$ cat src/rtl/mem_stage_if.sv
// Bundles the EX/MEM inputs, the data-memory port and the MEM/WB outputs of the memory stage.
// Pure wiring, no latency.
// Backpressure travels upstream on mem_stall; the memory side completes with the one-cycle dmem_resp.
interface mem_stage_if;
  // EX/MEM candidate instruction
  logic        ex_valid;
  logic [6:0]  ex_opcode;
  logic [2:0]  ex_funct3;
  logic [31:0] ex_alu_out;
  logic [31:0] ex_rs2_data;
  logic [4:0]  ex_rd;
  logic        ex_load_regfile;
  logic        flush;
  logic        mem_stall;

  // Data memory port
  logic        dmem_read;
  logic        dmem_write;
  logic [31:0] dmem_address;
  logic [31:0] dmem_wdata;
  logic [3:0]  dmem_byte_enable;
  logic [31:0] dmem_rdata;
  logic        dmem_resp;

  // MEM/WB register
  logic        wb_valid;
  logic [4:0]  wb_rd;
  logic [31:0] wb_data;
  logic        wb_load_regfile;
  logic        wb_misaligned;

  // The memory stage itself
  modport slave (
    input  ex_valid, ex_opcode, ex_funct3, ex_alu_out, ex_rs2_data, ex_rd, ex_load_regfile,
    input  flush, dmem_rdata, dmem_resp,
    output mem_stall, dmem_read, dmem_write, dmem_address, dmem_wdata, dmem_byte_enable,
    output wb_valid, wb_rd, wb_data, wb_load_regfile, wb_misaligned
  );

  // The surrounding pipeline and data memory
  modport master (
    output ex_valid, ex_opcode, ex_funct3, ex_alu_out, ex_rs2_data, ex_rd, ex_load_regfile,
    output flush, dmem_rdata, dmem_resp,
    input  mem_stall, dmem_read, dmem_write, dmem_address, dmem_wdata, dmem_byte_enable,
    input  wb_valid, wb_rd, wb_data, wb_load_regfile, wb_misaligned
  );
endinterface

$ cat src/rtl/mem_stage.sv
// RV32I memory stage: issues loads/stores to data memory, aligns/extends load data, feeds MEM/WB.
// Latency: one edge for non-memory ops; loads/stores complete on the edge after the dmem_resp cycle.
// Backpressure: mem_stall holds EX/MEM while an aligned access waits for dmem_resp; flush kills it.
module mem_stage (
  input  logic       clk,
  input  logic       rst_n,
  mem_stage_if.slave bus
);

  localparam logic [6:0] OP_LOAD  = 7'b0000011;
  localparam logic [6:0] OP_STORE = 7'b0100011;

  localparam logic [0:0] IDLE = 1'b0;
  localparam logic [0:0] WAIT = 1'b1;

  typedef struct packed {
    logic        valid;
    logic [6:0]  opcode;
    logic [2:0]  funct3;
    logic [31:0] addr;
    logic [31:0] sdata;
    logic [4:0]  rd;
    logic        load_regfile;
  } ex_reg_t;

  typedef struct packed {
    logic        valid;
    logic [4:0]  rd;
    logic [31:0] data;
    logic        load_regfile;
    logic        misaligned;
  } wb_reg_t;

  ex_reg_t     r_q, r_d;
  wb_reg_t     wb_q, wb_d;
  logic [0:0]  state_q, state_d;

  logic        is_load, is_store, mem_op, misaligned, req;
  logic        mem_stall;
  logic [3:0]  be;
  logic [31:0] wdata;
  logic [7:0]  lane_byte;
  logic [15:0] lane_half;
  logic [31:0] load_data;

  // Decode the held instruction and decide whether it drives a memory request this cycle
  always_comb begin
    is_load    = (r_q.opcode == OP_LOAD);
    is_store   = (r_q.opcode == OP_STORE);
    mem_op     = is_load | is_store;
    misaligned = 1'b0;
    case (r_q.funct3[1:0])
      2'b01:   misaligned = mem_op & r_q.addr[0];
      2'b10,
      2'b11:   misaligned = mem_op & (|r_q.addr[1:0]);
      default: misaligned = 1'b0;
    endcase
    // flush removes the request in the same cycle so a killed access never reaches memory
    req       = r_q.valid & mem_op & ~misaligned & ~bus.flush;
    mem_stall = req & ~bus.dmem_resp;
  end

  // Store lane steering: byte enables follow the address, data is replicated to every lane
  always_comb begin
    be    = 4'b0000;
    wdata = r_q.sdata;
    case (r_q.funct3[1:0])
      2'b00: begin
        be    = 4'b0001 << r_q.addr[1:0];
        wdata = {4{r_q.sdata[7:0]}};
      end
      2'b01: begin
        be    = 4'b0011 << r_q.addr[1:0];
        wdata = {2{r_q.sdata[15:0]}};
      end
      default: begin
        be    = 4'b1111;
        wdata = r_q.sdata;
      end
    endcase
  end

  // Load lane select and sign/zero extension
  always_comb begin
    case (r_q.addr[1:0])
      2'b00:   lane_byte = bus.dmem_rdata[7:0];
      2'b01:   lane_byte = bus.dmem_rdata[15:8];
      2'b10:   lane_byte = bus.dmem_rdata[23:16];
      default: lane_byte = bus.dmem_rdata[31:24];
    endcase
    lane_half = r_q.addr[1] ? bus.dmem_rdata[31:16] : bus.dmem_rdata[15:0];
    case (r_q.funct3)
      3'b000:  load_data = {{24{lane_byte[7]}}, lane_byte};
      3'b001:  load_data = {{16{lane_half[15]}}, lane_half};
      3'b100:  load_data = {24'h0, lane_byte};
      3'b101:  load_data = {16'h0, lane_half};
      default: load_data = bus.dmem_rdata;
    endcase
  end

  // Request tracking: WAIT while an issued access has not yet seen its response
  always_comb begin
    state_d = state_q;
    case (state_q)
      IDLE:    if (req && !bus.dmem_resp) state_d = WAIT;
      WAIT:    if (bus.dmem_resp || bus.flush) state_d = IDLE;
      default: state_d = IDLE;
    endcase
  end

  // EX/MEM capture: frozen while stalled, a flushed candidate enters as a bubble
  always_comb begin
    r_d = r_q;
    if (!mem_stall) begin
      r_d.valid        = bus.ex_valid & ~bus.flush;
      r_d.opcode       = bus.ex_opcode;
      r_d.funct3       = bus.ex_funct3;
      r_d.addr         = bus.ex_alu_out;
      r_d.sdata        = bus.ex_rs2_data;
      r_d.rd           = bus.ex_rd;
      r_d.load_regfile = bus.ex_load_regfile;
    end
  end

  // MEM/WB next value: bubble while stalled or flushed, otherwise retire the held instruction
  always_comb begin
    wb_d = '0;
    if (!mem_stall && !bus.flush && r_q.valid) begin
      wb_d.valid = 1'b1;
      wb_d.rd    = r_q.rd;
      // Faulting address is reported for misaligned accesses, ALU result for everything else
      wb_d.data  = r_q.addr;
      if (misaligned) begin
        wb_d.misaligned = 1'b1;
      end else if (is_load) begin
        wb_d.data         = load_data;
        wb_d.load_regfile = r_q.load_regfile & (r_q.rd != 5'd0);
      end else if (!is_store) begin
        wb_d.load_regfile = r_q.load_regfile;
      end
    end
  end

  // State registers; reset abandons any outstanding access
  always_ff @(posedge clk or negedge rst_n) begin
    if (!rst_n) begin
      state_q <= IDLE;
      r_q     <= '0;
      wb_q    <= '0;
    end else begin
      state_q <= state_d;
      r_q     <= r_d;
      wb_q    <= wb_d;
    end
  end

  assign bus.mem_stall        = mem_stall;
  assign bus.dmem_read        = req & is_load;
  assign bus.dmem_write       = req & is_store;
  assign bus.dmem_address     = {r_q.addr[31:2], 2'b00};
  assign bus.dmem_wdata       = wdata;
  assign bus.dmem_byte_enable = (req & is_store) ? be : 4'b0000;

  assign bus.wb_valid         = wb_q.valid;
  assign bus.wb_rd            = wb_q.rd;
  assign bus.wb_data          = wb_q.data;
  assign bus.wb_load_regfile  = wb_q.load_regfile;
  assign bus.wb_misaligned    = wb_q.misaligned;

endmodule
$ cat src/flat_wrapper.sv
// flat-port wrapper written by rule: the top's interface ports become plain ports
module mem_stage_flat 
  (clk, rst_n, bus_ex_valid, bus_ex_opcode, bus_ex_funct3, bus_ex_alu_out, bus_ex_rs2_data, bus_ex_rd, bus_ex_load_regfile, bus_flush, bus_dmem_rdata, bus_dmem_resp, bus_mem_stall, bus_dmem_read, bus_dmem_write, bus_dmem_address, bus_dmem_wdata, bus_dmem_byte_enable, bus_wb_valid, bus_wb_rd, bus_wb_data, bus_wb_load_regfile, bus_wb_misaligned);
  mem_stage_if bus_i ();
  input  logic clk;
  input  logic rst_n;
  input wire logic [$bits(bus_i.ex_valid)-1:0] bus_ex_valid;
  input wire logic [$bits(bus_i.ex_opcode)-1:0] bus_ex_opcode;
  input wire logic [$bits(bus_i.ex_funct3)-1:0] bus_ex_funct3;
  input wire logic [$bits(bus_i.ex_alu_out)-1:0] bus_ex_alu_out;
  input wire logic [$bits(bus_i.ex_rs2_data)-1:0] bus_ex_rs2_data;
  input wire logic [$bits(bus_i.ex_rd)-1:0] bus_ex_rd;
  input wire logic [$bits(bus_i.ex_load_regfile)-1:0] bus_ex_load_regfile;
  input wire logic [$bits(bus_i.flush)-1:0] bus_flush;
  input wire logic [$bits(bus_i.dmem_rdata)-1:0] bus_dmem_rdata;
  input wire logic [$bits(bus_i.dmem_resp)-1:0] bus_dmem_resp;
  output wire logic [$bits(bus_i.mem_stall)-1:0] bus_mem_stall;
  output wire logic [$bits(bus_i.dmem_read)-1:0] bus_dmem_read;
  output wire logic [$bits(bus_i.dmem_write)-1:0] bus_dmem_write;
  output wire logic [$bits(bus_i.dmem_address)-1:0] bus_dmem_address;
  output wire logic [$bits(bus_i.dmem_wdata)-1:0] bus_dmem_wdata;
  output wire logic [$bits(bus_i.dmem_byte_enable)-1:0] bus_dmem_byte_enable;
  output wire logic [$bits(bus_i.wb_valid)-1:0] bus_wb_valid;
  output wire logic [$bits(bus_i.wb_rd)-1:0] bus_wb_rd;
  output wire logic [$bits(bus_i.wb_data)-1:0] bus_wb_data;
  output wire logic [$bits(bus_i.wb_load_regfile)-1:0] bus_wb_load_regfile;
  output wire logic [$bits(bus_i.wb_misaligned)-1:0] bus_wb_misaligned;
  assign bus_i.ex_valid = bus_ex_valid;
  assign bus_i.ex_opcode = bus_ex_opcode;
  assign bus_i.ex_funct3 = bus_ex_funct3;
  assign bus_i.ex_alu_out = bus_ex_alu_out;
  assign bus_i.ex_rs2_data = bus_ex_rs2_data;
  assign bus_i.ex_rd = bus_ex_rd;
  assign bus_i.ex_load_regfile = bus_ex_load_regfile;
  assign bus_i.flush = bus_flush;
  assign bus_i.dmem_rdata = bus_dmem_rdata;
  assign bus_i.dmem_resp = bus_dmem_resp;
  assign bus_mem_stall = bus_i.mem_stall;
  assign bus_dmem_read = bus_i.dmem_read;
  assign bus_dmem_write = bus_i.dmem_write;
  assign bus_dmem_address = bus_i.dmem_address;
  assign bus_dmem_wdata = bus_i.dmem_wdata;
  assign bus_dmem_byte_enable = bus_i.dmem_byte_enable;
  assign bus_wb_valid = bus_i.wb_valid;
  assign bus_wb_rd = bus_i.wb_rd;
  assign bus_wb_data = bus_i.wb_data;
  assign bus_wb_load_regfile = bus_i.wb_load_regfile;
  assign bus_wb_misaligned = bus_i.wb_misaligned;
  mem_stage u_core (.clk(clk), .rst_n(rst_n), .bus(bus_i));
endmodule
$ cat config.mk
export PLATFORM = asap7
export DESIGN_NAME = mem_stage_flat
export DESIGN_NICKNAME = d
export VERILOG_FILES = /design/src/rtl/mem_stage_if.sv /design/src/rtl/mem_stage.sv /design/src/flat_wrapper.sv
export SDC_FILE = /design/constraint.sdc
export NUM_CORES = 1
export LEC_CHECK = 0
export BUFFER_PORTS_ARGS = -buffer_cell BUFx2_ASAP7_75t_R
export CAP_MARGIN = 5
export CORE_MARGIN = 1.5
export CORE_UTILIZATION = 49
export CORNER = TC
export CTS_BUF_LIST = BUFx8_ASAP7_75t_R
export DETAILED_ROUTE_END_ITERATION = 10
export PLACE_DENSITY = 0.8
export SYNTH_ARGS = -nofsm -noshare
export SYNTH_HDL_FRONTEND = slang
export SYNTH_SLANG_ARGS = --single-unit
export TNS_END_PERCENT = 5
$ cat constraint.sdc
# times in ps, capacitances in fF
create_clock -name clk -period 270 [get_ports clk]
set_clock_uncertainty 5 [all_clocks]
set_input_delay 27 -clock clk [delete_from_list [all_inputs] [get_ports clk]]
set_output_delay 27 -clock clk [all_outputs]
set_load 2 [all_outputs]
$ cat asap7_excerpts/config.mk
# From asap7/config.mk (excerpt)
# The design's config.mk overrides what is set with ?=.
export DONT_USE_CELLS          = *x1p*_ASAP7* *xp*_ASAP7*
export DONT_USE_CELLS          += SDF* ICG*
export IO_PLACER_H             ?= M4
export IO_PLACER_V             ?= M5
export PLACE_DENSITY ?= 0.60
export MIN_ROUTING_LAYER       ?= M2
export MIN_CLK_ROUTING_LAYER   ?= M4
export MAX_ROUTING_LAYER       ?= M7
$ cat asap7_excerpts/tech.lef
# From asap7/lef/asap7_tech_1x_201209.lef (excerpt)
LAYER M2
  TYPE ROUTING ;
  DIRECTION HORIZONTAL ;
  WIDTH 0.018 ;
  PITCH 0.045 0.036 ;
END M2
LAYER M3
  TYPE ROUTING ;
  DIRECTION VERTICAL ;
  PITCH 0.036 ;
  WIDTH 0.018 ;
END M3
LAYER M4
  TYPE ROUTING ;
  DIRECTION HORIZONTAL ;
  PITCH 0.048 ;
  WIDTH 0.024 ;
END M4
LAYER M5
  TYPE ROUTING ;
  DIRECTION VERTICAL ;
  PITCH 0.048 ;
  WIDTH 0.024 ;
END M5
LAYER M6
  TYPE ROUTING ;
  DIRECTION HORIZONTAL ;
  PITCH 0.064 ;
  WIDTH 0.032 ;
END M6
LAYER M7
  TYPE ROUTING ;
  DIRECTION VERTICAL ;
  PITCH 0.064 ;
  WIDTH 0.032 ;
  TYPE ROUTING ;
  DIRECTION VERTICAL ;
END M7
# From asap7/lef/asap7sc7p5t_28_R_1x_220121a.lef (excerpt)
SITE asap7sc7p5t
  CLASS CORE ;
  SIZE 0.054 BY 0.270 ;
END asap7sc7p5t
$ cat asap7_excerpts/setRC.tcl
# From asap7/setRC.tcl (excerpt)
# kohm/um and fF/um, for estimates until the routed wires are extracted.
set_layer_rc -layer M2 -resistance 4.62311E-02 -capacitance 1.84542E-01
set_layer_rc -layer M3 -resistance 3.63251E-02 -capacitance 1.53955E-01
set_layer_rc -layer M4 -resistance 2.03083E-02 -capacitance 1.89434E-01
set_layer_rc -layer M5 -resistance 1.93005E-02 -capacitance 1.71593E-01
set_layer_rc -layer M6 -resistance 1.18619E-02 -capacitance 1.76146E-01
set_layer_rc -layer M7 -resistance 1.25311E-02 -capacitance 1.47030E-01
set_wire_rc -signal -resistance 3.23151E-02 -capacitance 1.73323E-01
set_wire_rc -clock -resistance 5.13971E-02 -capacitance 1.44549E-01
$ cat asap7_excerpts/cells.lib
/* Parts of the Liberty data used for synthesis and timing (excerpt, values as in the source).
   Cells: for some kinds of gate, the type with the most instances after synthesis (run 1). Some
   cells of the worst setup path after layout (run 1) are included. Delay tables are given for some
   arcs of that path. The other tables are samples, cut to their first index points. Units and
   nominal conditions, the same in each file, are given once. Other cells, attributes and tables are
   omitted. */
/* asap7/lib/NLDM/asap7sc7p5t_AO_RVT_TT_nldm_211120.lib.gz */
library (asap7sc7p5t_AO_RVT_TT_nldm_211120) {
  delay_model : table_lookup;
  capacitive_load_unit (1,ff);
  leakage_power_unit : "1pW";
  time_unit : "1ps";
  voltage_unit : "1V";
  input_threshold_pct_fall : 50;
  input_threshold_pct_rise : 50;
  nom_temperature : 25;
  nom_voltage : 0.7;
  output_threshold_pct_fall : 50;
  output_threshold_pct_rise : 50;
  slew_lower_threshold_pct_fall : 10;
  slew_lower_threshold_pct_rise : 10;
  slew_upper_threshold_pct_fall : 90;
  slew_upper_threshold_pct_rise : 90;
  operating_conditions (PVT_0P7V_25C) {
    process : 1;
    temperature : 25;
    voltage : 0.7;
  }
  power_lut_template (power_template_7x7_x1) {
    variable_1 : input_transition_time;
    variable_2 : total_output_net_capacitance;
  }
  cell (AO21x1_ASAP7_75t_R) {
    area : 0.08748;
    leakage_power () {
      value : 121.333;
    }
    pin (Y) {
      direction : output;
      function : "(A1 * A2) + (B)";
      internal_power () {
        related_pin : "B";
        when : "(!A1 * !A2)";
        rise_power (power_template_7x7_x1) {
          index_1 ("5, 10");
          index_2 ("0.72, 1.44");
          values ( \
            "0.101072, 0.105126", \
            "0.096912, 0.100737" \
          );
        }
      }
    }
    pin (A1) {
      direction : input;
      capacitance : 0.556025;
    }
    pin (A2) {
      direction : input;
      capacitance : 0.57002;
    }
    pin (B) {
      direction : input;
      capacitance : 0.570737;
    }
  }
}
/* asap7/lib/NLDM/asap7sc7p5t_INVBUF_RVT_TT_nldm_220122.lib.gz */
library (asap7sc7p5t_INVBUF_RVT_TT_nldm_211120) {
  lu_table_template (delay_template_7x7_x1) {
    variable_1 : input_net_transition;
    variable_2 : total_output_net_capacitance;
  }
  cell (BUFx6f_ASAP7_75t_R) {
    area : 0.1458;
    pin (Y) {
      direction : output;
      function : "A";
      timing () {
        related_pin : "A";
        timing_sense : positive_unate;
        timing_type : combinational;
        cell_rise (delay_template_7x7_x1) {
          index_1 ("5, 10, 20, 40, 80, 160, 320");
          index_2 ("2.88, 5.76, 11.52, 23.04, 46.08, 92.16, 184.32");
          values ( \
            "14.6889, 17.1104, 21.3629, 29.3102, 44.8283, 75.684, 137.297", \
            "16.4199, 18.8364, 23.095, 31.0416, 46.5694, 77.4367, 139.047", \
            "19.7255, 22.1322, 26.3731, 34.3126, 49.7557, 80.5637, 142.182", \
            "24.7103, 27.1907, 31.4782, 39.4574, 54.9336, 85.8037, 147.427", \
            "31.5073, 34.1041, 38.4662, 46.4557, 61.9693, 92.7839, 154.335", \
            "40.4254, 43.3018, 47.886, 55.9021, 71.342, 102.21, 164.215", \
            "51.7087, 55.0676, 60.1395, 68.4044, 83.7605, 114.497, 176.085" \
          );
        }
      }
    }
    pin (A) {
      direction : input;
      capacitance : 1.20287;
    }
  }
  cell (INVx1_ASAP7_75t_R) {
    area : 0.04374;
    leakage_power () {
      value : 51.1588;
    }
    pin (Y) {
      direction : output;
      function : "!A";
    }
    pin (A) {
      direction : input;
      capacitance : 0.619928;
    }
  }
}
/* asap7/lib/NLDM/asap7sc7p5t_SEQ_RVT_TT_nldm_220123.lib */
library (asap7sc7p5t_SEQ_RVT_TT_nldm_220123) {
  lu_table_template (delay_template_7x7) {
    variable_1 : input_net_transition;
    variable_2 : total_output_net_capacitance;
  }
  power_lut_template (passive_power_template_7x1) {
    variable_1 : input_transition_time;
  }
  cell (DFFASRHQNx1_ASAP7_75t_R) {
    area : 0.37908;
    leakage_power () {
      value : 288.555;
    }
    pin (QN) {
      direction : output;
      function : "IQN";
      timing () {
        related_pin : "CLK";
        timing_sense : non_unate;
        timing_type : rising_edge;
        cell_rise (delay_template_7x7) {
          index_1 ("5, 10, 20, 40, 80, 160, 320");
          index_2 ("0.72, 1.44, 2.88, 5.76, 11.52, 23.04, 46.08");
          values ( \
            "51.286, 56.4726, 65.0016, 79.1087, 103.387, 149.391, 240.437", \
            "53.0107, 58.1956, 66.7304, 80.8384, 105.117, 151.12, 242.151", \
            "56.3661, 61.5683, 70.0939, 84.197, 108.496, 154.343, 245.679", \
            "61.9452, 67.1315, 75.668, 89.7751, 114.05, 160.054, 251.087", \
            "69.8395, 75.034, 83.5705, 97.6775, 121.97, 167.944, 259.157", \
            "80.5917, 85.7686, 94.3048, 108.414, 132.658, 178.637, 269.669", \
            "94.6007, 99.7828, 108.309, 122.414, 146.703, 192.672, 283.54" \
          );
        }
      }
    }
    pin (CLK) {
      direction : input;
      capacitance : 0.462899;
      internal_power () {
        when : "(!D * !RESETN * !SETN * !QN)";
        rise_power (passive_power_template_7x1) {
          index_1 ("5, 10, 20");
          values ( \
            "0.267014, 0.264108, 0.259228" \
          );
        }
      }
    }
    pin (D) {
      direction : input;
      capacitance : 0.561679;
    }
    pin (RESETN) {
      direction : input;
      capacitance : 0.73979;
    }
    pin (SETN) {
      direction : input;
      capacitance : 1.07945;
    }
    ff (IQN,IQNN) {
      clear : "!SETN";
      clocked_on : "CLK";
      next_state : "!D";
      preset : "!RESETN";
    }
  }
}
After elaboration in Yosys (flattened, before gate mapping)
Index checks and enable logic that the tools add are counted.

storage, ports and cells
  logic and storage cells = 61
  register bits after elaboration = 121
  output and inout port bits = 111
  input bits = 117

operators by class
  bitwise logic cells = 14
  muxes and demuxes = 13
  equal/unequal tests = 10
  shift-type cells = 2
  reductions and logical operators = 10

operator list
  cell                                                  count
  one-hot mux 32 bit (4 select lines)                   1
  one-hot mux 32 bit (2 select lines)                   1
  two-way mux 40 bit                                    1
  two-way mux 33 bit                                    1
  two-way mux 32 bit                                    1
  one-hot mux 8 bit (3 select lines)                    1
  two-way mux 16 bit                                    1
  bitwise AND 1 bit                                     10
  one-hot mux 4 bit (2 select lines)                    1
  equality test 7 x 2 -> 1 bit (second input constant)  1
  equality test 7 x 6 -> 1 bit (second input constant)  1
  equality test 2 bit (second input constant)           3
  equality test 3 bit (second input constant)           2
  nonzero test 5 bit                                    1
  equality test 2 x 1 -> 1 bit (second input constant)  2
  zero test 2 bit                                       2
  two-way mux 4 bit                                     1
  OR reduction 2 bit                                    2
  << shifter 1 x 2 -> 4 bit (first input constant)      1
  << shifter 2 x 2 -> 4 bit (first input constant)      1
  equality test 3 x 1 -> 1 bit (second input constant)  1
  zero test 3 bit                                       1
  two-way mux 1 bit                                     3
  NOT 1 bit                                             3
  4 further kinds                                       6

Longest topological paths before layout
Gate-level depths: netlist (run 1).

  depth in word-level cells = 12
  depth in mapped cells = 8
  depth with buffers taken out = 6

Worst setup path after synthesis (run 1)
No wires, ideal clock.

  path type = reg-to-reg
  start = register u_core.r_q[39] (netlist name)
  end = register u_core.wb_q (netlist bit u_core.bus.wb_data[23])
  path buffers = 2
  setup slack = -28.9 ps
  data required time = 256.5 ps
  cell stages (with the launch flop) = 8
  setup time = 8.5 ps
  data arrival time = 285.4 ps
  clock period less this slack = 298.9 ps
  path through = DFFASRHQNx1 > INVx1 > AO221x1 > OA211x2 > BUFx2 > BUFx2 > AO21x1 > OA211x2

RTL lines
  element                   RTL line          RTL
  start: declaration        mem_stage.sv:34   ex_reg_t r_q, r_d;
  start signal: assignment  mem_stage.sv:152  r_q <= r_d;
  end signal: assignment    mem_stage.sv:153  wb_q <= wb_d;
  end: declaration          mem_stage.sv:35   wb_reg_t wb_q, wb_d;

Worst setup path in the final report (run 1)
  start = register u_core.r_q[79] (netlist name)
  end = output port bus_dmem_write

between the ends
  cells in the longest elaborated chain, start to end = 8
  elaborated cells between the ends (all ways) = 11
  classes of those cells = 2 x eq/ne; 1 x mux; 8 x bitwise

ends and longest elaborated chain
  element                                                                              RTL line                          RTL
  equality test 7 x 2 -> 1 bit / equality test 7 x 6 -> 1 bit (equally long branches)  mem_stage.sv:48, mem_stage.sv:49
  bitwise OR 1 bit                                                                     mem_stage.sv:50                   mem_op = is_load | is_store;
  bitwise AND 1 bit (on tied branches)                                                 mem_stage.sv:55, mem_stage.sv:53
  one-hot mux 1 bit (2 select lines)                                                   mem_stage.sv:52                   case (r_q.funct3[1:0])
  NOT 1 bit                                                                            mem_stage.sv:59                   req = r_q.valid & mem_op & ~misaligned & ~bus.flush;
  bitwise AND 1 bit (2 in a row)                                                       mem_stage.sv:59
  bitwise AND 1 bit (*)                                                                mem_stage.sv:159                  assign bus.dmem_write = req & is_store;
  end: declaration                                                                     flat_wrapper.sv:19                output wire logic [$bits(bus_i.dmem_write)-1:0] bus_dmem_write;

Mark *: on every way between the ends. The rest lies on a longest branch, timed or not.

Use of the excerpt's cells after synthesis (run 1)
instances and area
  library cell                   count  area of all instances (um2)
  DFFASRHQNx1                    121    45.869
  AO21x1                         120    10.498
  INVx1                          100    4.374
  BUFx6f                         2      0.292
  types not in the excerpt (27)  367    34.453
  total                          710    95.484

Slew, load and delay along the final worst setup path (run 1)
With extracted wires. A load is pins plus wire; the timer also models wire resistance, so a delay can differ from the table's value at that load.

launch
  path type = reg-to-output
  clock arrival at the launching flip-flop = 61.6 ps

arcs
  library cell  timing arc  edges         input wire delay (ps)  input transition (ps)  load (fF)  arc delay (ps)
  DFFASRHQNx1   CLK -> QN   rise -> rise  0.0                    14.4                   0.70       54.3
  INVx1         A -> Y      rise -> fall  0.1                    18.4                   0.64       9.4
  OR5x1         E -> Y      fall -> fall  0.1                    9.4                    3.60       60.8
  OR4x1         B -> Y      fall -> fall  0.8                    38.1                   1.67       46.8
  INVx1         A -> Y      fall -> rise  0.2                    21.3                   2.06       18.1
  BUFx3         A -> Y      rise -> rise  0.2                    23.3                   2.83       23.4
  BUFx6f        A -> Y      rise -> rise  0.7                    13.3                   2.56       17.2

at the end point
  data arrival time = 293.7 ps
  data required time = 238.0 ps
  setup slack = -55.7 ps

==> results of run 1 <==
-- cells by family (layout without fill, tap and decap cells) --
group	count (synthesis)	in the layout	synth area share, %
buffers and inverters	188	576	11.5
and+or+nand+nor	188	188	17.5
DFF	121	121	48.0
other	2	123	0.0916
AOI/OAI and AO/OA	211	211	22.9
-- flip-flops by register name, indices dropped and copies added, names as in the netlist --
signal,cells
u_core.bus.wb_misaligned,1
u_core.bus.wb_load_regfile,1
u_core.bus.dmem_address,30
u_core.bus.wb_valid,1
u_core.bus.wb_rd,5
u_core.r_q,51
u_core.bus.wb_data,32
-- power by group through the flow --
stage                     clock network, W  registers (W)  logic (W)
after floorplan                          0       0.000432   0.000136
final                             0.000474       0.000426   0.000263
after global placement                   0       0.000434   0.000211
after global routing              0.000494       0.000427   0.000275
after detailed placement                 0       0.000434   0.000212
after CTS                         0.000477       0.000426   0.000259
-- area by class of cell --
type / count / area (um^2)
tap: 102 / 2.97
tie: 123 / 5.38
inverter: 102 / 4.65
clock inverter: 9 / 0.598
clock buffer: 21 / 3.67
sequential: 121 / 45.9
timing repair buffer: 444 / 35.4
multi-input combinational: 399 / 38.6
fill: 950 / 54.7
-- tightest hold or removal path, delay by kind of cell --
| kind | cells | cell delay, ps |
|---|---|---|
| buffers and inverters | 3 | 73 |
-- routing by layer --
| layer | share of wire (%) | global-route usage (%) |
|---|---|---|
| M2 | 33 | 22.9 |
| M7 | 0 | 0 |
| M3 | 49 | 22.6 |
| M6 | 0 | 0 |
| M5 | 4.3 | 3.32 |
| M4 | 14 | 5.17 |
-- worst max path at each step --
| stage | start | endpoint | slack, ps | cells past startpoint |
|---|---|---|---|---|
| 5_1_grt | u_core.r_q[79]$_DFFE_PN0N_ | bus_dmem_write | -68 | 6 |
| 6_report | u_core.r_q[79]$_DFFE_PN0N_ | bus_dmem_write | -56 | 6 |
| 4_1_cts | u_core.r_q[75]$_DFFE_PN0N_ | bus_dmem_byte_enable[0] | -63 | 6 |
| 2_1_floorplan | u_core.r_q[39]$_DFFE_PN0N_ | u_core.bus.wb_data[23]$_DFF_PN0_ | -10 | 7 |
| 3_3_place_gp | u_core.r_q[79]$_DFFE_PN0N_ | u_core.bus.wb_data[11]$_DFF_PN0_ | -23 | 5 |
| 3_5_place_dp | u_core.r_q[79]$_DFFE_PN0N_ | u_core.bus.wb_data[15]$_DFF_PN0_ | -27 | 5 |
-- what timing repair did --
| action | CTS | global route |
|---|---|---|
| hold buffers | 170 | 3 |
| endpoints found under the setup margin | 137 | 141 |
| gates resized for setup | 45 | 2 |
| setup buffers | 2 | 0 |
| pin swaps | 15 | 3 |
| endpoints found under the hold margin | 118 | 3 |
-- cell usage in the layout, fill, tap and decap left out, types with 4 or more instances in the layout --
cell,count
BUFx6f,21
INVx1,96
NAND2x1,54
AO21x1,120
OR2x2,12
AND2x2,21
INVx2,9
NOR2x1,80
DFFASRHQNx1,121
BUFx12f,4
AOI221x1,8
OA21x2,24
OR4x1,4
BUFx3,41
AOI22x1,5
BUFx8,21
OA211x2,40
BUFx2,377
OR3x1,6
TIEHIx1,121
AOI21x1,5
-- per-stage QoR --
| stage | setup TNS (ps) | instances | instance area, um^2 | hold WS [ps] |
|---|---|---|---|---|
| finish | -4335 | 1321 | 137 | 2.08 |
| global route | -5184 | 1321 | 137 | 1.21 |
| CTS | -4305 | 1318 | 137 | 0.304 |
| detailed placement | -1392 | 1116 | 119 | 41.5 |
| global placement | -1231 | 1116 | 119 | 41.6 |
| floorplan | -831 | 831 | 101 | 0.837 |
==> impl_metrics.csv, run 1 <==
group,metric,value,unit
outcome,status,"finished, violations left",
outcome,violations,"negative setup slack",
synthesis,synthDistinctLibCells,31,
power_and_ir_drop,p_per_area,8480,nW/um^2
critical_path,reg2reg_to,"u_core.bus.dmem_address[5]$_DFFE_PN0N_",
critical_path,crit_fanout,5,
timing,period_share,121,%
critical_path,critPathBufInv,4,
timing,slew_violations,0,
critical_path,reg2reg_setup_slack,-45,ps
global_route,grt_pass1_vias,8029,
route,dr.pass1.iters,4,
clock_network,cts_root_buf,"BUFx8",
synthesis,synth_commonest_cells,"121 x DFFASRHQNx1, 120 x AO21x1, 100 x INVx1",
critical_path,cp-start-kind,"register",
layout,final_nets,1325,
critical_path,crit_chain,"INVx1 -> OR5x1 -> OR4x1 -> INVx1 -> BUFx3 -> BUFx6f",
route,vias,8296,
timing,worstMarginPinSlew,163,ps
clock_network,htreeDepth,4,
synthesis,yosysMostFrequentCell,"DFFASRHQNx1",
placed_design,routabilityCongestion,0.592,
power_and_ir_drop,leakage,104,nW
route,wl_m3,1.28,mm
synthesis,synth_area_leader_cell,"DFFASRHQNx1",
route,vias_per_cell,6.28,
timing,min_period,326,ps
floorplan,start_util,49.8,%
critical_path,worst_path_most_repeated_cell,"INVx1",
clock_network,cts_tree,"done",
min_path,hp-class,"primary input to async pin",
layout,area_growth,43.7,%
floorplan,die_w,17.0,um
route,first_iter_violations,168,
synthesis,synth_area_leaders,"DFFASRHQNx1 48%, AO21x1 11%, NOR2x1 7.3%, BUFx2 6.1%, NAND2x1 5.0%",
power_and_ir_drop,p_sw,0.000346,W
synthesis,yosys_most_used_dff,"DFFASRHQNx1",
critical_path,cp_slowest_cell,"OR5x1",
power_and_ir_drop,peakVddDrop,0.00375,V
timing,fin_ws,-55.7,ps
layout,drive_gt1_share,47.9,%
synthesis,synth_cells,710,
route,wl_m4,368,um
route,drcViolationCount,0,
global_route,grt_pass1_wl,4.01,mm
layout,antennaDiodeCount,0,
timing,slew_headroom,49.2,%
clock_network,clock_latency,64,ps
timing,finalHoldViolCount,0,
timing,rsz0062_at_grt,"true",
clock_network,clk_pin_slew,15,ps
route,postRouteAntennaNets,0,
placed_design,dp_slack,-26.9,ps
floorplan,die-area,288,um^2
layout,fin_util,71.5,%
timing,finalSetupViolCount,141,
synthesis,avgSynthCellArea,0.134,um^2
floorplan,rows,51,
route,wl_m2,853,um
floorplan,io_pins,228,
critical_path,cp-end-kind,"primary output",
power_and_ir_drop,clockPowerShare,40.8,%
critical_path,critPathTopFamily,"simple AND/OR/NAND/NOR gates",
power_and_ir_drop,p_sw_share,29.7,%
timing,max_freq,3070,MHz
critical_path,critPathRequiredTime,238,ps
power_and_ir_drop,p_total,0.00116,W
synthesis,synth-async-reset-ratio,100,%
synthesis,synth_seq_cells,121,
global_route,overflow,0,
placed_design,dp_hpwl,1.89,mm
global_route,grt_use_total,11.0,%
placed_design,port_buffers,225,
power_and_ir_drop,p_int,0.000817,W
power_and_ir_drop,combPwrFrac,22.6,%
power_and_ir_drop,power_frac_seq,36.6,%
critical_path,cpPeakStageDelay,61,ps
synthesis,synth.top_cell.area_share,48.0,%
job,cap_violations,0,
floorplan,core-area,192,um^2
route,wl_per_cell,1.98,um
critical_path,r2r-start,"u_core.r_q[79]$_DFFE_PN0N_",
synthesis,syn-cell-area,95.5,um^2
clock_network,cts_num_sinks,121,
critical_path,crit_arrival,294,ps
route,wl,2.62,mm
global_route,grt_start_max_net_pins,53,
critical_path,critical_path_class,"register to primary output",
critical_path,rr_worst_depth,6,
synthesis,synth_warnings,1,
clock_network,cts.path.max_buffers,2,
floorplan,fp.dieH,17.0,um
synthesis,synth_seq_area_share,48.0,%
clock_network,cts_buffers,17,
(Power assumes the default switching activity.)
==> run 2: changes to the inputs <==
SETUP_SLACK_MARGIN = 30.0   (was not set)
TNS_END_PERCENT = not set   (was 5)
==> run 2 against run 1 <==
Net effect:
- the run still ends with negative setup slack unresolved
- via count is 7.9% higher
- register-to-register slack worse by 15 ps
- flip-flop and latch count is the same
- wire length up 16%
- sequential power is 2% higher
- cell area increased by 13%
- maximum frequency shrank 2.7%
- worst setup slack lost 9.0 ps
- final cell count increased by 4.3%
- critical endpoint is now bus_dmem_byte_enable[3]
- clock-buffer cell count is 2 lower
- global-route usage increased by 1.6 points
- core utilization increased by 9.1 points
==> impl_metrics.csv, run 2 (synthesized netlist as in run 1, its figures left out) <==
group,metric,value,unit
global_route,overflow,0,
timing,max_freq,2990,MHz
layout,top_register,"u_core.r_q",
critical_path,critPathRequiredTime,238,ps
global_route,grt_use_total,12.6,%
critical_path,crit_arrival,303,ps
critical_path,critical_path_class,"register to primary output",
critical_path,crit_chain,"NAND2x1 -> OR5x1 -> OR4x1 -> BUFx3 -> AOI21x1 -> BUFx3",
route,postRouteAntennaNets,0,
floorplan,io_pins,228,
layout,multi_input_area,44.2,um^2
clock_network,clock_latency,65,ps
placed_design,dp_hpwl,1.92,mm
route,wl_per_cell,2.20,um
power_and_ir_drop,peakVddDrop,0.00449,V
clock_network,cts_num_sinks,121,
timing,period_share,124,%
clock_network,clk_pin_slew,16,ps
floorplan,rows,51,
timing,worstMarginPinSlew,105,ps
clock_network,cts.path.max_buffers,2,
route,wl,3.04,mm
clock_network,cts_tree,"done",
job,cap_violations,0,
global_route,grt_pass1_wl,4.55,mm
layout,largest_register_ff_count,51,
layout,drive_gt1_share,57.1,%
floorplan,die_w,17.0,um
power_and_ir_drop,p_total,0.00120,W
critical_path,cp-start-kind,"register",
timing,finalHoldViolCount,0,
power_and_ir_drop,p_per_area,7760,nW/um^2
floorplan,start_util,49.8,%
layout,final_common_cell,"BUFx2",
route,vias_per_cell,6.50,
floorplan,core-area,192,um^2
timing,min_period,335,ps
critical_path,worst_path_most_repeated_cell,"BUFx3",
layout,fillers,775,
timing,rsz0062_at_grt,"true",
critical_path,cpPeakStageDelay,59,ps
placed_design,routabilityCongestion,0.593,
route,drcViolationCount,0,
clock_network,htreeDepth,4,
floorplan,die-area,288,um^2
global_route,grt_pass1_vias,8471,
timing,fin_ws,-64.7,ps
layout,fin_util,80.6,%
power_and_ir_drop,leakage,143,nW
critical_path,crit_fanout,6,
placed_design,dp_slack,-30.2,ps
min_path,hp-class,"primary input to register",
timing,slew_violations,0,
placed_design,port_buffers,225,
route,vias,8952,
layout,final_nets,1380,
clock_network,cts_buffers,17,
layout,antennaDiodeCount,0,
layout,area_growth,62.0,%
critical_path,critPathTopFamily,"simple AND/OR/NAND/NOR gates",
timing,finalSetupViolCount,141,
outcome,violations,"negative setup slack",
layout,layout_common_cells,"366 x BUFx2, 121 x DFFASRHQNx1, 121 x TIEHIx1",
route,dr.pass1.iters,4,
critical_path,cp-end-kind,"primary output",
layout,ff_latch_area,45.9,um^2
global_route,grt_start_max_net_pins,50,
outcome,status,"finished, violations left",
timing,slew_headroom,67.1,%
floorplan,fp.dieH,17.0,um
critical_path,cp_slowest_cell,"DFFASRHQNx1",
route,first_iter_violations,206,
clock_network,cts_root_buf,"BUFx8",
critical_path,critPathBufInv,2,
## run 2: cell types whose count changed in the layout (fill, tap and decap cells not counted), moves of 3 or more
cell | before | now
NOR2x1 | 80 | 14
BUFx12f | 4 | 35
AND2x4 | 0 | 6
AND2x2 | 21 | 15
NAND2x2 | 1 | 24
NOR2x2 | 0 | 66
BUFx2 | 377 | 366
NAND2x1 | 54 | 31
INVx3 | 2 | 5
BUFx6f | 21 | 44
BUFx4 | 0 | 10
INVx2 | 9 | 6
## run 2: final timing paths
check                                      startpoint                                      to  slack (ps)  cells after the start
min in group asynchronous                       rst_n  u_core.bus.dmem_address[6]$_DFFE_PN0N_           8                      4
max reg2reg                u_core.r_q[75]$_DFFE_PN0N_              u_core.r_q[17]$_DFFE_PN0N_         -60                      9
max in group asynchronous                       rst_n               u_core.r_q[6]$_DFFE_PN0N_         207                      4
min reg2reg                 u_core.r_q[1]$_DFFE_PN0N_           u_core.bus.wb_rd[0]$_DFF_PN0_          64                      1
min                                bus_dmem_rdata[15]        u_core.bus.wb_data[15]$_DFF_PN0_           2                      4
max                        u_core.r_q[75]$_DFFE_PN0N_                 bus_dmem_byte_enable[3]         -65                      6
## run 2: final cells by class
cell class,count,share of cell area (%)
Clock buffer,19,2.15
Clock inverter,13,0.622
Inverter,102,3.12
Multi-Input combinational cell,399,28.6
Sequential cell,121,29.7
Tap cell,102,1.92
Tie cell,123,3.48
Timing Repair Buffer,498,30.4
Timing Repair inverter,1,0.0566
## run 2: routing by layer
layer	routed length, um	GRT usage (%)	up-vias
M1	-	-	3254
M2	924	26.0	4737
M3	1550	26.9	825
M4	436	5.19	136
M5	126	3.35	0
M6	0	0	0
M7	0	0	-
## run 2: worst register-to-register path, delay by kind of cell, from the launching register on
| kind | cells | stage delay, ps |
|---|---|---|
| and+or+nand+nor | 4 | 131 |
| DFF | 1 | 59 |
| buffers and inverters | 4 | 94 |
| AOI/OAI and AO/OA | 1 | 20 |
## run 2: where the power goes
part           internal (W)  switching [W]  leakage, nW
logic              0.000155       0.000133          117
registers          0.000405      0.0000281         20.4
clock network      0.000255       0.000223         5.56
total              0.000816       0.000384          143
## run 2: through the flow
step	cells	TNS (ps)	hold slack [ps]	area, um^2
floorplan	831	-643	0.837	102
global placement	1124	-1112	28.2	120
detailed placement	1124	-1266	28.5	120
CTS	1369	-4828	0.0279	152
global route	1378	-6409	0.579	155
finish	1378	-5355	1.82	155
## run 2: what timing repair did
item	in CTS	in global routing
endpoints found under the hold margin	103	1
endpoints found under the setup margin	149	150
gates resized for setup	227	37
hold buffers	172	1
cloned	22	3
setup buffers	19	5
pin swaps	19	19
==> run 3: changes to the inputs <==
MAX_ROUTING_LAYER = M5   (was not set)
==> run 3 against run 2 <==
Net effect:
- the run still ends with negative setup slack unresolved
- via count up 0.51%
- clock power up 7.5%
- critical path depth up 4
- sequential share of layout area up 0.12 points
- worst hold slack better by 1.3 ps
- global-route usage up 3.3 points
- die area unchanged
- final cell count down 0.29%
- highest routed layer unchanged
==> impl_metrics.csv, run 3 (synthesized netlist as in run 1, its figures left out) <==
group,metric,value,unit
route,wl_m4,435,um
global_route,grt_start_max_net_pins,50,
route,dr.pass1.iters,4,
critical_path,crit_chain,"INVx1 -> OR5x1 -> OR4x1 -> BUFx3 -> BUFx6f -> BUFx6f -> BUFx12f -> BUFx12f -> NOR2x2 -> AO21x1",
floorplan,core-area,192,um^2
timing,fin_ws,-66.5,ps
timing,rsz0062_at_grt,"true",
power_and_ir_drop,peakVddDrop,0.00440,V
route,wl_m2,966,um
clock_network,clock_latency,64,ps
route,postRouteAntennaNets,0,
clock_network,cts_num_sinks,121,
critical_path,critPathBufInv,6,
critical_path,critPathRequiredTime,308,ps
clock_network,htreeDepth,4,
route,first_iter_violations,196,
power_and_ir_drop,power_frac_seq,35.3,%
power_and_ir_drop,p_int,0.000827,W
global_route,grt_pass1_vias,8306,
layout,largest_register_ff_count,51,
power_and_ir_drop,combPwrFrac,22.9,%
route,vias_per_cell,6.55,
global_route,overflow,0,
floorplan,rows,51,
floorplan,die_w,17.0,um
route,drcViolationCount,0,
timing,slew_headroom,58.7,%
layout,drive_gt1_share,57.1,%
layout,area_growth,61.3,%
floorplan,start_util,49.8,%
critical_path,cp-end-kind,"register",
timing,max_freq,2970,MHz
job,cap_violations,0,
placed_design,dp_hpwl,1.92,mm
critical_path,crit_arrival,375,ps
global_route,grt_pass1_wl,4.40,mm
critical_path,critical_path_class,"register to register",
timing,finalSetupViolCount,145,
critical_path,critPathTopFamily,"simple AND/OR/NAND/NOR gates",
floorplan,die-area,288,um^2
layout,layout_common_cells,"375 x BUFx2, 121 x DFFASRHQNx1, 121 x TIEHIx1",
critical_path,cp_slowest_cell,"OR5x1",
layout,final_common_cell,"BUFx2",
power_and_ir_drop,leakage,143,nW
power_and_ir_drop,clockPowerShare,41.8,%
timing,whs,3.17,ps
clock_network,cts.path.max_buffers,2,
route,vias,8998,
critical_path,crit_fanout,7,
critical_path,cp-start-kind,"register",
critical_path,cpPeakStageDelay,61,ps
layout,fin_util,80.3,%
timing,min_period,337,ps
clock_network,cts_buffers,17,
placed_design,port_buffers,225,
clock_network,cts_root_buf,"BUFx8",
power_and_ir_drop,p_per_area,7980,nW/um^2
floorplan,io_pins,228,
power_and_ir_drop,p_sw_share,32.7,%
placed_design,routabilityCongestion,0.667,
layout,final_nets,1376,
outcome,status,"finished, violations left",
timing,worstMarginPinSlew,132,ps
clock_network,clk_pin_slew,18,ps
power_and_ir_drop,p_sw,0.000402,W
timing,slew_violations,0,
global_route,grt_use_total,15.9,%
clock_network,cts_tree,"done",
layout,antennaDiodeCount,0,
timing,finalHoldViolCount,0,
layout,top_register,"u_core.r_q",
layout,fillers,792,
route,wl_m3,1.66,mm
power_and_ir_drop,p_total,0.00123,W
route,wl_per_cell,2.33,um
timing,period_share,125,%
route,wl,3.20,mm
floorplan,fp.dieH,17.0,um
outcome,violations,"negative setup slack",
min_path,hp-class,"primary input to register",
run 3: cell count changes in the layout (fill, tap and decap cells not counted), sizes merged:
cell | previous run | this run
BUF | 517 | 512
INV | 116 | 117
run 3: worst paths after layout:
kind | startpoint | end | slack, ps | cells past startpoint
hold / removal | bus_dmem_rdata[10] | u_core.bus.wb_data[10]$_DFF_PN0_ | 3 | 4
min in group asynchronous | rst_n | u_core.bus.dmem_address[6]$_DFFE_PN0N_ | 5 | 4
hold reg to reg | u_core.r_q[1]$_DFFE_PN0N_ | u_core.bus.wb_rd[0]$_DFF_PN0_ | 66 | 1
setup / recovery | u_core.r_q[77]$_DFFE_PN0N_ | u_core.r_q[37]$_DFFE_PN0N_ | -67 | 10
max in group asynchronous | rst_n | u_core.bus.dmem_address[29]$_DFFE_PN0N_ | 201 | 4
setup reg to reg | u_core.r_q[77]$_DFFE_PN0N_ | u_core.r_q[37]$_DFFE_PN0N_ | -67 | 10
run 3: layout make-up:
cell class,count,area (um^2),area share [%]
Inverter,102,4.74,3.08
Clock buffer,20,3.50,2.27
Tie cell,123,5.38,3.49
Timing Repair Buffer,492,46.1,29.9
Timing Repair inverter,3,0.262,0.170
Sequential cell,121,45.9,29.8
Multi-Input combinational cell,399,44.1,28.6
Clock inverter,12,1.12,0.729
Tap cell,102,2.97,1.93
run 3: what timing repair did:
item                                    CTS  global route
pin swaps                                33             6
cloned                                   20             5
hold buffers                            172             1
setup buffers                            13             9
gates resized for setup                 165            92
endpoints found under the hold margin   103             1
endpoints found under the setup margin  149           150
run 3: stage by stage:
stage	std cells	setup slack, ps	area [um^2]	TNS [ps]
global placement	1122	-23.8	119	-1390
detailed placement	1122	-31.2	119	-1950
CTS	1359	-66.6	148	-5532
global route	1374	-71.5	154	-6615
finish	1374	-66.5	154	-5971
floorplan	831	-9.69	102	-643
run 3: power groups by stage:
stage / sequential (W) / clock [W] / combinational [W]
floorplan: 0.000432 / 0 / 0.000139
global placement: 0.000434 / 0 / 0.000210
detailed placement: 0.000434 / 0 / 0.000211
CTS: 0.000429 / 0.000511 / 0.000265
global route: 0.000434 / 0.000532 / 0.000293
finish: 0.000434 / 0.000514 / 0.000282
run 3: routing by layer:
| metal | up-vias | share of wire, % | global-route usage (%) |
|---|---|---|---|
| M2 | 4791 | 30 | 25.7 |
| M3 | 834 | 52 | 25.8 |
| M6 | 0 | 0 | - |
| M1 | 3246 | - | - |
| M5 | 0 | 4.5 | 3.30 |
| M7 | - | 0 | - |
| M4 | 127 | 14 | 4.84 |
run 3: worst reg2reg max path, delay by kind of cell (launching register included):
kind            cells  stage delay, ps
compound gates      1              17
simple gates        3             125
flops               1              56
buf+inv             6             113
